**src/rtl/bitserial_alu_ctrl.sv**
```systemverilog
// bitserial_alu_ctrl
//
// Sequencer that runs WIDTH-bit logic operations through an external, shared
// 1-bit logic slice. A request (op, a, b) is captured on an in_valid/in_ready
// handshake. One operand bit pair per cycle is then presented to the slice,
// LSB first, and each slice output bit is shifted into the result register
// from the top. The finished result is offered on an out_valid/out_ready
// handshake.
//
// Optional feature macro: BSALU_ABORT_EN
//   When defined, an extra input 'abort' cancels an operation in RUN.
//   The default build (macro undefined) has no abort port.
//
// Ports
//   clk        in   1      rising-edge clock
//   rst_n      in   1      synchronous reset, active-low
//   abort      in   1      cancel a running op (BSALU_ABORT_EN only)
//   in_valid   in   1      request valid
//   in_ready   out  1      controller can accept a request (IDLE)
//   op         in   2      00 AND, 01 OR, 10 XOR, 11 NOT(a)
//   a          in   WIDTH  operand A
//   b          in   WIDTH  operand B (ignored for NOT)
//   slice_opA  out  1      op[1] to the slice decoder
//   slice_opB  out  1      op[0] to the slice decoder
//   slice_i0   out  1      current bit of A
//   slice_i1   out  1      current bit of B
//   slice_y    in   1      slice output, combinational from slice_* outputs
//   out_valid  out  1      result valid (DONE)
//   out_ready  in   1      consumer accepts result
//   result     out  WIDTH  completed result
//   busy       out  1      high in RUN or DONE
module bitserial_alu_ctrl #(
    parameter int WIDTH = 8
) (
    input  logic             clk,
    input  logic             rst_n,
`ifdef BSALU_ABORT_EN
    input  logic             abort,
`endif
    input  logic             in_valid,
    output logic             in_ready,
    input  logic [1:0]       op,
    input  logic [WIDTH-1:0] a,
    input  logic [WIDTH-1:0] b,
    output logic             slice_opA,
    output logic             slice_opB,
    output logic             slice_i0,
    output logic             slice_i1,
    input  logic             slice_y,
    output logic             out_valid,
    input  logic             out_ready,
    output logic [WIDTH-1:0] result,
    output logic             busy
);

    localparam int CNT_W = (WIDTH > 1) ? $clog2(WIDTH) : 1;
    localparam logic [CNT_W-1:0] LAST_BIT = CNT_W'(WIDTH - 1);

    localparam logic [1:0] ST_IDLE = 2'd0;
    localparam logic [1:0] ST_RUN  = 2'd1;
    localparam logic [1:0] ST_DONE = 2'd2;

    logic [1:0]       state_q,   state_d;
    logic [1:0]       op_q,      op_d;
    logic [WIDTH-1:0] a_sh_q,    a_sh_d;
    logic [WIDTH-1:0] b_sh_q,    b_sh_d;
    logic [CNT_W-1:0] bit_cnt_q, bit_cnt_d;
    logic [WIDTH-1:0] result_q,  result_d;
    logic             abort_req;

`ifdef BSALU_ABORT_EN
    assign abort_req = abort;
`else
    assign abort_req = 1'b0;
`endif

    // Next-state logic: capture in IDLE, shift one bit per cycle in RUN,
    // wait for the consumer in DONE.
    always_comb begin
        state_d   = state_q;
        op_d      = op_q;
        a_sh_d    = a_sh_q;
        b_sh_d    = b_sh_q;
        bit_cnt_d = bit_cnt_q;
        result_d  = result_q;

        case (state_q)
            ST_IDLE: begin
                if (in_valid) begin
                    op_d      = op;
                    a_sh_d    = a;
                    b_sh_d    = b;
                    bit_cnt_d = '0;
                    state_d   = ST_RUN;
                end
            end
            ST_RUN: begin
                if (abort_req) begin
                    // Cancelled ops leave no partial result behind.
                    result_d  = '0;
                    bit_cnt_d = '0;
                    state_d   = ST_IDLE;
                end else begin
                    // LSB-first operands, so each new bit enters at the MSB and
                    // after WIDTH shifts bit k sits at position k.
                    result_d = {slice_y, result_q[WIDTH-1:1]};
                    a_sh_d   = a_sh_q >> 1;
                    b_sh_d   = b_sh_q >> 1;
                    if (bit_cnt_q == LAST_BIT) begin
                        state_d = ST_DONE;
                    end else begin
                        bit_cnt_d = bit_cnt_q + CNT_W'(1);
                    end
                end
            end
            ST_DONE: begin
                if (out_ready) begin
                    state_d = ST_IDLE;
                end
            end
            default: begin
                state_d = ST_IDLE;
            end
        endcase
    end

    // State registers with synchronous active-low reset.
    always_ff @(posedge clk) begin
        if (!rst_n) begin
            state_q   <= ST_IDLE;
            op_q      <= '0;
            a_sh_q    <= '0;
            b_sh_q    <= '0;
            bit_cnt_q <= '0;
            result_q  <= '0;
        end else begin
            state_q   <= state_d;
            op_q      <= op_d;
            a_sh_q    <= a_sh_d;
            b_sh_q    <= b_sh_d;
            bit_cnt_q <= bit_cnt_d;
            result_q  <= result_d;
        end
    end

    // Operand bits reach the slice only while running; the opcode lines
    // always reflect the last captured op.
    assign slice_opA = op_q[1];
    assign slice_opB = op_q[0];
    assign slice_i0  = (state_q == ST_RUN) & a_sh_q[0];
    assign slice_i1  = (state_q == ST_RUN) & b_sh_q[0];

    assign in_ready  = (state_q == ST_IDLE);
    assign out_valid = (state_q == ST_DONE);
    assign busy      = (state_q == ST_RUN) | (state_q == ST_DONE);
    assign result    = result_q;

endmodule
```
**config.mk**
```make
export PLATFORM = ihp-sg13g2
export DESIGN_NAME = bitserial_alu_ctrl
export DESIGN_NICKNAME = d
export VERILOG_FILES = /design/src/rtl/bitserial_alu_ctrl.sv
export SDC_FILE = /design/constraint.sdc
export NUM_CORES = 1
export LEC_CHECK = 0
export ABC_AREA = 0
export ABC_CLOCK_PERIOD_IN_PS = 900
export BUFFER_PORTS_ARGS = -buffer_cell sg13g2_buf_2
export CELL_PAD_IN_SITES_DETAIL_PLACEMENT = 1
export CELL_PAD_IN_SITES_GLOBAL_PLACEMENT = 1
export CORE_MARGIN = 24
export CORE_UTILIZATION = 39
export DETAILED_ROUTE_END_ITERATION = 8
export GPL_TIMING_DRIVEN = 0
export PLACE_DENSITY_LB_ADDON = 0.1
export SETUP_SLACK_MARGIN = 0.2
export SYNTH_ARGS = -nofsm -noshare
export SYNTH_HDL_FRONTEND = slang
export SYNTH_SLANG_ARGS = --single-unit
```
**constraint.sdc**
```tcl
create_clock -name clk -period 0.9 [get_ports clk]
set_input_delay 0.135 -clock clk [delete_from_list [all_inputs] [get_ports clk]]
set_output_delay 0.135 -clock clk [all_outputs]
set_load 0.005 [all_outputs]
```
Word-level counts from Yosys, hierarchy flattened
Cells that the tools add are included.
{"block": "word_totals", "rom_bits": 0, "memories": 0, "input_bits": 23, "register_bits": 31, "ram_bits": 0, "output_inout_bits": 15, "wordCells": 34, "latchBits": 0}
{"block": "classes", "n_addsub": 1, "div_mod_pow": 0, "eq_ne": 7, "muxes": 11, "mul": 0, "shifts": 0, "reduce_logical": 6, "n_lt_le_gt_ge": 0, "n_bitwise": 3}
{"cell": "$pmux 8 s2", "n": 2}
{"cell": "$mux 8", "n": 2}
{"cell": "$mux 2", "n": 3}
{"cell": "$mux 3", "n": 2}
{"cell": "$ne 2x2->1 const B", "n": 3}
{"cell": "$pmux 2 s3", "n": 1}
{"cell": "$pmux 3 s2", "n": 1}
{"cell": "$reduce_and 3->1", "n": 2}
{"cell": "$reduce_and 2->1", "n": 2}
{"cell": "$add 3x1->3 const B", "n": 1}
{"cell": "$eq 3x3->1 const B", "n": 1}
{"cell": "$and 1x1->1", "n": 2}
{"cell": "$eq 2x1->1 const B", "n": 1}
{"cell": "$eq 2x2->1 const B", "n": 1}
{"cell": "$logic_not 2->1", "n": 1}
{"cell": "$ne 2x1->1 const B", "n": 1}
{"cell": "$reduce_bool 2->1", "n": 1}
{"cell": "$or 1x1->1", "n": 1}

Logic depth before layout (Yosys ltp)
Gate-level depths: netlist (run 1).
{"block": "logic_depth", "ltp_word": 3, "mapped_depth": 6, "depth_no_buf": 4}

Least setup slack after synthesis (run 1)
No wires, ideal clock.
{"block": "synth_timing", "path_kind": "register to register", "startpoint": "register state_q[0]", "endpoint": "register result_q[6] (netlist: result[6])", "slack_ps": 31, "arrival_time_ps": 752, "setup_ps": 117, "synth_period_minus_slack_ps": 869, "t_required_ps": 783, "path_stages_with_launch": 6, "cell_sequence": "dfrbpq_1 nor2b_2 buf_8 buf_16 mux2_1 and2_1"}
{"block": "synth_between", "elab_chain_cells": 1}
{"element": "from (decl)", "line_no": "63", "rtl": "logic [1:0] state_q, state_d;"}
{"element": "from (signal assigned)", "line_no": "137", "rtl": "state_q <= state_d;"}
{"element": "$eq 2x1->1", "line_no": "87", "rtl": "case (state_q)"}
{"element": "to (signal assigned)", "line_no": "142", "rtl": "result_q <= result_d;"}
{"element": "to (decl)", "line_no": "68", "rtl": "logic [WIDTH-1:0] result_q, result_d;"}
Every way passes these cells.
A chain may end at the register's enable or synchronous reset.

Worst setup path after layout (run 1)
{"block": "layout_timing", "startpoint": "register state_q[1]", "endpoint": "register a_sh_q[7]"}
{"block": "layout_between", "elab_chain_cells": 3}
{"element": "$eq 2x1->1 or $logic_not 2->1 (tied branches)", "line_no": "87"}
{"element": "$reduce_bool 2->1 (no line) or $ne 2x2->1 (tied branches)"}
{"element": "$reduce_and 2->1 (no line)"}
{"element": "to (signal assigned)", "line_no": "139", "rtl": "a_sh_q <= a_sh_d;"}
{"element": "to (decl)", "line_no": "65", "rtl": "logic [WIDTH-1:0] a_sh_q, a_sh_d;"}
Several ways; a longest one is shown, not always the timed one.

==> results.py, run 1 <==
metrics = {
    "die": {
        "rows": 21,
        "num_io_pins": 38,
        "die_h_um": 133,
        "tap_cells": 0,
        "coreArea_sq_um": 6710,
        "dieArea_sq_um": 17700,
        "fp.dieW_um": 133,
        "initial_core_util_pct": 42.0,
    },
    "run_status": {
        "violations": "setup timing",
        "status": "complete, but fails checks",
    },
    "clock_network": {
        "cts_tree": "done",
        "cts_sinks": 31,
        "clk_pin_slew_ps": 40,
        "clk-insertion-delay-late_ps": 230,
        "cts_buffer_depth": 2,
        "h-tree-depth": 3,
        "numCtsBuffers": 9,
        "cts-root-buf": "buf_4",
    },
    "setup_path": {
        "cp-end-kind": "flop",
        "arrival_ps": 1200,
        "reg2reg_from": "state_q[1]",
        "r2r_slack_ps": -210,
        "worstSetupPathType": "reg2reg",
        "rr_worst_depth": 10,
        "critPathRequiredTime_ps": 990,
        "cp_max_fo": 8,
        "reg2reg_to": "a_sh_q[7]",
        "worst_setup_path_start_kind": "flop",
    },
    "timing": {
        "finalSetupTns_ps": -4510,
        "fin_skew_ps": 7.08,
        "setup_viol": 36,
        "relSlewSlack_pct": 92.8,
        "finalCriticalPeriod_ps": 1110,
        "min_period_over_period_pct": 124,
        "drv_fanout": 0,
        "setup_ws_ps": -212,
        "tightest_slew_ps": 181,
        "max_clock_freq_ghz": 0.899,
        "hold_viol": 0,
        "drv_slew": 0,
        "rsz0062_at_grt": "true",
    },
    "yosys": {
        "synth_most_common_cell": "dfrbpq_1",
        "yosys-top-cells-count": "dfrbpq_1 (31), a21oi_1 (28), o21ai_1 (17), and2_1 (14), nand2_1 (14)",
        "synthXorXnorAreaFrac_pct": 0.516,
        "syn-cell-area_sq_um": 2810,
        "synth-main-ff-cell": "dfrbpq_1",
        "synth.area.top_cells": "dfrbpq_1 (54%), a21oi_1 (9.0%), mux2_1 (7.1%)",
        "synth_comb_area_leader": "compound AO/OA/AOI/OAI gates",
        "avgSynthCellArea_sq_um": 18.2,
        "synth-simple-area-share_pct": 14.9,
        "ys_seq_elements": 31,
        "synth-seq-area-share_pct": 54.0,
        "synth-compound-area-share_pct": 17.0,
        "synth_largest_area_cell": "dfrbpq_1",
        "yosysUniqueCellTypes": 27,
        "synthMuxAreaShare_pct": 7.09,
        "yosys_warnings": 1,
        "yosys.area.top_type_share_pct": 54.0,
        "synth_cells": 155,
    },
    "cells_and_area": {
        "area_growth_pct": 63.7,
        "diodes": 0,
        "finalNetCount": 303,
        "final_cells": 284,
        "design_area_sq_um": 4610,
        "drive_gt1_share_pct": 38.7,
        "post-route-util_pct": 68.7,
    },
    "global_route": {
        "grt_pass1_vias": 1613,
        "antenna_found_initial": 0,
        "grt_pass1_wl_um": 11200,
        "track_usage_pct": 6.03,
        "grt_overflow_total": 0,
        "grt_max_degree": 9,
    },
    "placed_design": {
        "placed_cells": 231,
        "hpwl_um": 4950,
        "routabilityCongestion": 0.493,
        "dpl-instance-area_sq_um": 3470,
        "io_buffers": 37,
    },
    "routing": {
        "ant_nets": 0,
        "drt-total-wl_um": 8580,
        "drt_iter0_markers": 74,
        "routed-via-count": 1586,
        "wire_per_inst_um": 30.2,
        "via_per_inst": 5.58,
        "drc_errors": 0,
        "dr.pass1.iters": 4,
    },
    "pwr": {
        "power.leakage_uw": 0.143,
        "ir_drop_mv": 5.80,
        "finalPower_uw": 3370,
        "power_density_nw_per_um2": 731,
    },
    "hold_path": {
        "holdPathStages": 3,
        "hold_path_class": "in2reg",
        "min_to": "b_sh_q[4]",
        "min_from": "b[4]",
    },
    "run": {
        "cap_violations": 0,
    },
}
## power by group
part / total (uW) / internal, uW / switching [uW]
registers: 1990 / 1950 / 37.1
logic: 553 / 322 / 230
clock network: 828 / 432 / 396
## cell usage in the layout, fill, tap and decap left out, types with 3 or more instances in the layout
master / instances
buf_1: 34
dfrbpq_2: 7
a21oi_1: 8
tiehi: 31
buf_8: 10
buf_16: 13
o21ai_1: 17
buf_4: 10
dfrbpq_1: 24
a22oi_1: 4
and2_1: 14
nand2b_1: 3
nor2_2: 4
mux2_1: 11
buf_2: 42
nor2_1: 3
a21oi_2: 21
nand2_1: 14
nor2b_1: 4
## through the flow
step	hold slack [ps]	setup WS [ps]
after floorplan	221	77.5
after global placement	302	11.4
after detailed placement	309	-355
after CTS	68.9	-170
after global routing	69.5	-283
final	79.4	-212
## critical path, stage by stage (launching register included)
cell,delay (ps)
dfrbpq_2,200
buf_1,70
buf_2,80
buf_8,80
inv_8,20
o21ai_1,50
buf_4,130
buf_8,80
buf_16,70
a22oi_1,70
nor2b_1,100
## metal layers
layer   vias to the layer above  part of all wire, %  global-route usage, %  wire [um]
Metal1                      780                    -                      -          -
Metal4                        0                  2.2                      0        189
Metal5                        -                    0                      0          0
Metal3                       36                   41                   9.07       3490
Metal2                      770                   57                   15.8       4900
## worst max-delay path by stage
stage          startpoint        end  depth (start not counted)
2_1_floorplan  state_q[0]  result[6]                          5
3_3_place_gp   state_q[0]   slice_i0                          5
3_5_place_dp   state_q[1]       busy                          7
4_1_cts        state_q[1]       busy                          7
5_1_grt        state_q[1]       busy                          7
6_report       state_q[1]  a_sh_q[7]                         10
## registers in the layout, indices dropped and copies added (netlist names)
signal	flops
a_sh_q	8
b_sh_q	8
bit_cnt_q	3
op_q	2
result	8
state_q	2
## timing repair
item,in CTS,in global routing
pin swaps,12,14
hold buffers,0,0
gates resized for setup,64,28
endpoints found under the setup margin,36,42
setup buffers,24,14
## kinds of logic after synthesis
family,after synthesis
other,1
buffers and inverters,12
DFF,31
AOI/OAI and AO/OA,51
and+or+nand+nor,48
xor gates and xnor gates,1
muxes,11
## layout make-up
class	instances	area, sq um
clock inverters	1	5.44
multi-input cells	111	1230
inverters	1	18.1
flip-flops and latches	31	1530
tie cells	31	225
plain buffers	11	267
fillers	415	2100
clock buffers	14	167
repair buffers	84	1160
No activity file was read; power rests on OpenSTA's default activity.
==> inputs of run 2 (changes only) <==
--- a/config.mk
+++ b/config.mk
@@ -8,13 +8,11 @@
 export ABC_AREA = 0
 export ABC_CLOCK_PERIOD_IN_PS = 900
 export BUFFER_PORTS_ARGS = -buffer_cell sg13g2_buf_2
-export CELL_PAD_IN_SITES_DETAIL_PLACEMENT = 1
-export CELL_PAD_IN_SITES_GLOBAL_PLACEMENT = 1
 export CORE_MARGIN = 24
-export CORE_UTILIZATION = 39
+export CORE_UTILIZATION = 49
 export DETAILED_ROUTE_END_ITERATION = 8
 export GPL_TIMING_DRIVEN = 0
-export PLACE_DENSITY_LB_ADDON = 0.1
+export PLACE_DENSITY = 0.77
 export SETUP_SLACK_MARGIN = 0.2
 export SYNTH_ARGS = -nofsm -noshare
 export SYNTH_HDL_FRONTEND = slang
==> results.py, run 2 (synthesis results as in run 1) <==
metrics = {
    "setup_path": {
        "cp_max_fo": 3,
        "cp-end-kind": "primary output",
        "crit_path_start": "state_q[1]",
        "critPathRequiredTime_ps": 760,
        "arrival_ps": 940,
        "worstSetupPathType": "reg2out",
        "worst_setup_path_start_kind": "flop",
        "reg2reg_from": "state_q[1]",
    },
    "cells_and_area": {
        "multi_input_area_sq_um": 1140,
        "drive_gt1_share_pct": 32.1,
        "design_area_sq_um": 4110,
        "regArea_sq_um": 1530,
        "mostFrequentLayoutCells": "buf_2 (44), tiehi (31), dfrbpq_1 (26)",
        "post-route-util_pct": 75.9,
        "nFillCells": 241,
        "diodes": 0,
        "finalNetCount": 284,
        "area_growth_pct": 45.9,
        "mostFrequentLayoutCell": "buf_2",
    },
    "die": {
        "fp.dieW_um": 124,
        "dieArea_sq_um": 15300,
        "tap_cells": 0,
        "coreArea_sq_um": 5410,
        "num_io_pins": 38,
        "initial_core_util_pct": 52.0,
        "die_h_um": 124,
        "rows": 19,
    },
    "routing": {
        "ant_nets": 0,
        "dr.pass1.iters": 4,
        "via_per_inst": 5.41,
        "wire_per_inst_um": 23.5,
        "routed-via-count": 1433,
        "drc_errors": 0,
        "drt-total-wl_um": 6230,
        "drt_iter0_markers": 111,
    },
    "clock_network": {
        "cts-root-buf": "buf_4",
        "clk-insertion-delay-late_ps": 220,
        "hold_buffers": 0,
        "cts_tree": "done",
        "cts_buffer_depth": 2,
        "clk_pin_slew_ps": 40,
        "h-tree-depth": 3,
        "numCtsBuffers": 9,
        "cts_sinks": 31,
    },
    "timing": {
        "relSlewSlack_pct": 92.9,
        "max_clock_freq_ghz": 0.930,
        "setup_ws_ps": -175,
        "tightest_slew_ps": 177,
        "fin_skew_ps": 4.31,
        "hold_viol": 0,
        "rsz0062_at_grt": "true",
        "min_period_over_period_pct": 119,
        "finalCriticalPeriod_ps": 1080,
        "finalSetupTns_ps": -1690,
        "setup_viol": 21,
        "drv_fanout": 0,
        "whs_ps": 75.0,
        "drv_slew": 0,
    },
    "run_status": {
        "status": "complete, but fails checks",
        "violations": "setup timing",
    },
    "global_route": {
        "grt_pass1_vias": 1487,
        "grt_pass1_wl_um": 9980,
        "grt_overflow_total": 0,
        "track_usage_pct": 5.98,
        "antenna_found_initial": 0,
        "grt_max_degree": 9,
    },
    "pwr": {
        "ir_drop_mv": 7.64,
        "finalPower_uw": 3170,
        "power.leakage_uw": 0.116,
        "power_density_nw_per_um2": 771,
    },
    "placed_design": {
        "dpl-instance-area_sq_um": 3470,
        "routabilityCongestion": 0.494,
        "hpwl_um": 4390,
        "io_buffers": 37,
    },
    "hold_path": {
        "hold_path_class": "in2reg",
        "min_from": "b[1]",
    },
    "run": {
        "cap_violations": 0,
    },
}
==> run 2: cell types whose count changed in the layout (fill, tap and decap cells not counted), sizes merged <==
| cell | previous run | this run |
|---|---|---|
| buf | 109 | 90 |
==> run 2: power breakdown <==
group,switching [uW],internal (uW)
clock,344,430
sequential,29.5,1950
combinational,173,240
total,546,2620
==> run 2: critical path: stages (launching register included) <==
cell	delay (ps)
dfrbpq_2	190
nand2b_2	120
buf_8	90
buf_16	70
buf_16	70
buf_16	70
nand2b_1	40
buf_2	70
==> run 2: per-stage QoR <==
| step | std cells | worst slack (ps) |
|---|---|---|
| finish | 265 | -175 |
| global route | 265 | -229 |
| CTS | 261 | -172 |
| detailed placement | 231 | -335 |
| global placement | 222 | 27.6 |
| floorplan | 185 | 77.5 |
==> run 2: final cells by class <==
class	instances	area share [%]
clock inverter	1	0.133
timing repair buffer	65	18.9
tie	31	5.48
clock buffer	14	4.07
inverter	1	0.177
sequential	31	37.2
buffer	11	6.36
multi-input combinational	111	27.7
==> run 2: worst paths after layout <==
path	to	slack, ps	cells after the start
setup / recovery	busy	-180	7
hold / removal	b_sh_q[1]	70	3
setup reg to reg	b_sh_q[5]	-140	8
hold reg to reg	b_sh_q[7]	330	2
==> run 2: timing repair <==
action                     CTS  global route
setup buffers               15             4
cloned                       0             0
setup endpoints to repair   36            39
pin swaps                    3             6
resized for setup           28            20
==> run 2: routing by layer <==
metal / global-route usage (%) / routed length, um
Metal2: 16.8 / 3480
Metal3: 8.21 / 2510
Metal4: 0 / 241
Metal5: 0 / 0
==> inputs of run 3 (changes only) <==
--- a/config.mk
+++ b/config.mk
@@ -13,7 +13,8 @@
 export DETAILED_ROUTE_END_ITERATION = 8
 export GPL_TIMING_DRIVEN = 0
 export PLACE_DENSITY = 0.77
-export SETUP_SLACK_MARGIN = 0.2
+export RECOVER_POWER = 50
+export SETUP_SLACK_MARGIN = 0.05
 export SYNTH_ARGS = -nofsm -noshare
 export SYNTH_HDL_FRONTEND = slang
 export SYNTH_SLANG_ARGS = --single-unit
==> results.py, run 3 (synthesis results as in run 1) <==
metrics = {
    "run_status": {
        "status": "complete, but fails checks",
        "violations": "setup timing",
    },
    "setup_path": {
        "critPathRequiredTime_ps": 760,
        "arrival_ps": 930,
        "rr_worst_depth": 7,
        "crit_path_max_incr_delay_ps": 190,
        "worstSetupPathType": "reg2out",
        "critPathSlowestCell": "dfrbpq_2",
        "path_cells": "nor2b_2 -> buf_8 -> buf_16 -> buf_16 -> and2_1 -> buf_2",
        "crit_cells": 6,
        "cp_max_fo": 4,
        "path_common_cell": "buf_16",
        "cpLargestDelayFamily": "buffers and inverters",
        "cp_num_buf_inv": 4,
        "worst_setup_path_start_kind": "flop",
        "cp-end-kind": "primary output",
    },
    "cells_and_area": {
        "mostFrequentLayoutCell": "buf_2",
        "area_growth_pct": 47.9,
        "nFillCells": 237,
        "final_cells": 267,
        "diodes": 0,
        "finalNetCount": 285,
        "mostFrequentLayoutCells": "buf_2 (34), tiehi (31), buf_1 (30)",
        "design_area_sq_um": 4160,
        "regArea_sq_um": 1520,
        "multi_input_area_sq_um": 1150,
        "drive_gt1_share_pct": 29.2,
    },
    "pwr": {
        "power_density_nw_per_um2": 769,
        "finalPower_uw": 3200,
        "power.leakage_uw": 0.113,
        "ir_drop_mv": 7.26,
    },
    "routing": {
        "top_layer_used": "Metal4",
        "wl_metal2_um": 3370,
        "via_per_inst": 5.36,
        "dr.pass1.iters": 4,
        "wl_metal3_um": 2580,
        "drc_errors": 0,
        "routed-via-count": 1430,
        "wire_per_inst_um": 23.0,
        "drt-total-wl_um": 6150,
        "drt_iter0_markers": 76,
        "ant_nets": 0,
        "wl_metal4_um": 204,
    },
    "die": {
        "initial_core_util_pct": 52.0,
        "num_io_pins": 38,
        "dieArea_sq_um": 15300,
        "tap_cells": 0,
        "fp.dieW_um": 124,
        "die_h_um": 124,
        "rows": 19,
        "coreArea_sq_um": 5410,
    },
    "global_route": {
        "grt_pass1_vias": 1475,
        "grt_overflow_total": 0,
        "grt_pass1_wl_um": 9380,
        "grt_max_degree": 9,
        "antenna_found_initial": 0,
        "track_usage_pct": 5.62,
    },
    "placed_design": {
        "hpwl_um": 4390,
        "io_buffers": 37,
        "placed_cells": 231,
        "dpl-instance-area_sq_um": 3430,
        "routabilityCongestion": 0.518,
    },
    "timing": {
        "rsz0062_at_grt": "true",
        "min_period_over_period_pct": 119,
        "drv_slew": 0,
        "max_clock_freq_ghz": 0.936,
        "finalCriticalPeriod_ps": 1070,
        "tightest_slew_ps": 164,
        "setup_ws_ps": -168,
        "fin_skew_ps": 5.51,
        "setup_viol": 17,
        "drv_fanout": 0,
        "relSlewSlack_pct": 93.5,
        "hold_viol": 0,
        "finalSetupTns_ps": -1540,
    },
    "clock_network": {
        "h-tree-depth": 3,
        "clk-insertion-delay-late_ps": 220,
        "numCtsBuffers": 9,
        "cts_buffer_depth": 2,
        "cts_tree": "done",
        "cts-root-buf": "buf_4",
        "clk_pin_slew_ps": 40,
        "cts_sinks": 31,
    },
    "hold_path": {
        "hold_path_class": "in2reg",
        "holdPathStages": 3,
    },
    "run": {
        "cap_violations": 0,
    },
}
[run 3: cell count changes in the layout (fill, tap and decap cells not counted), moves of 2 or more]
cell and delta:
buf_2 -10, buf_1 +9, dfrbpq_1 +3, dfrbpq_2 -3, a21oi_1 -2, a21oi_2 +2, buf_4 +2
[run 3: final timing paths]
path	start	endpoint	slack, ps
max reg2reg	state_q[1]	a_sh_q[1]	-120
min	a[2]	a_sh_q[2]	80
min reg2reg	a_sh_q[2]	a_sh_q[2]	340
max	state_q[0]	slice_i1	-170
[run 3: what timing repair did]
| action | 4_1_cts | 5_1_grt |
|---|---|---|
| gates resized for setup | 31 | 25 |
| setup buffers | 16 | 4 |
| hold buffers | 0 | 0 |
| setup endpoints to repair | 28 | 35 |
| hold endpoints to repair | 0 | 0 |
| cloned | 0 | 0 |
| pin swaps | 4 | 2 |
[run 3: area by class of cell]
type	instances	area share [%]
buffer	11	5.93
clock inverter	1	0.131
timing repair buffer	66	20.0
tie	31	5.41
clock buffer	15	4.18
inverter	1	0.174
sequential	31	36.6
multi-input combinational	111	27.6
[run 3: per-stage QoR]
stage / utilization (%) / setup WS (ps) / hold WS (ps)
after global routing: 76.9 / -223 / 60.8
after global placement: 62.3 / 4.04 / 305
final: 76.9 / -168 / 76.5
after CTS: 73.7 / -171 / 72.4
after detailed placement: 63.5 / -325 / 309
after floorplan: - / 74.5 / 221
[run 3: power breakdown]
group	internal [uW]	switching, uW
combinational	257	182
clock	443	338
sequential	1950	29.8
[run 3: layer usage]
layer | vias to the layer above | GRT usage (%)
Metal4 | 0 | 0
Metal1 | 748 | -
Metal2 | 635 | 14.7
Metal5 | - | 0
Metal3 | 47 | 8.49
[run 3: worst register-to-register path, stage by stage, from the launching register on]
cell and delay (ps):
dfrbpq_2 200, nand2b_1 80, buf_8 80, buf_16 70, buf_1 160, mux2_1 210, nor2_1 60, nor2_1 50
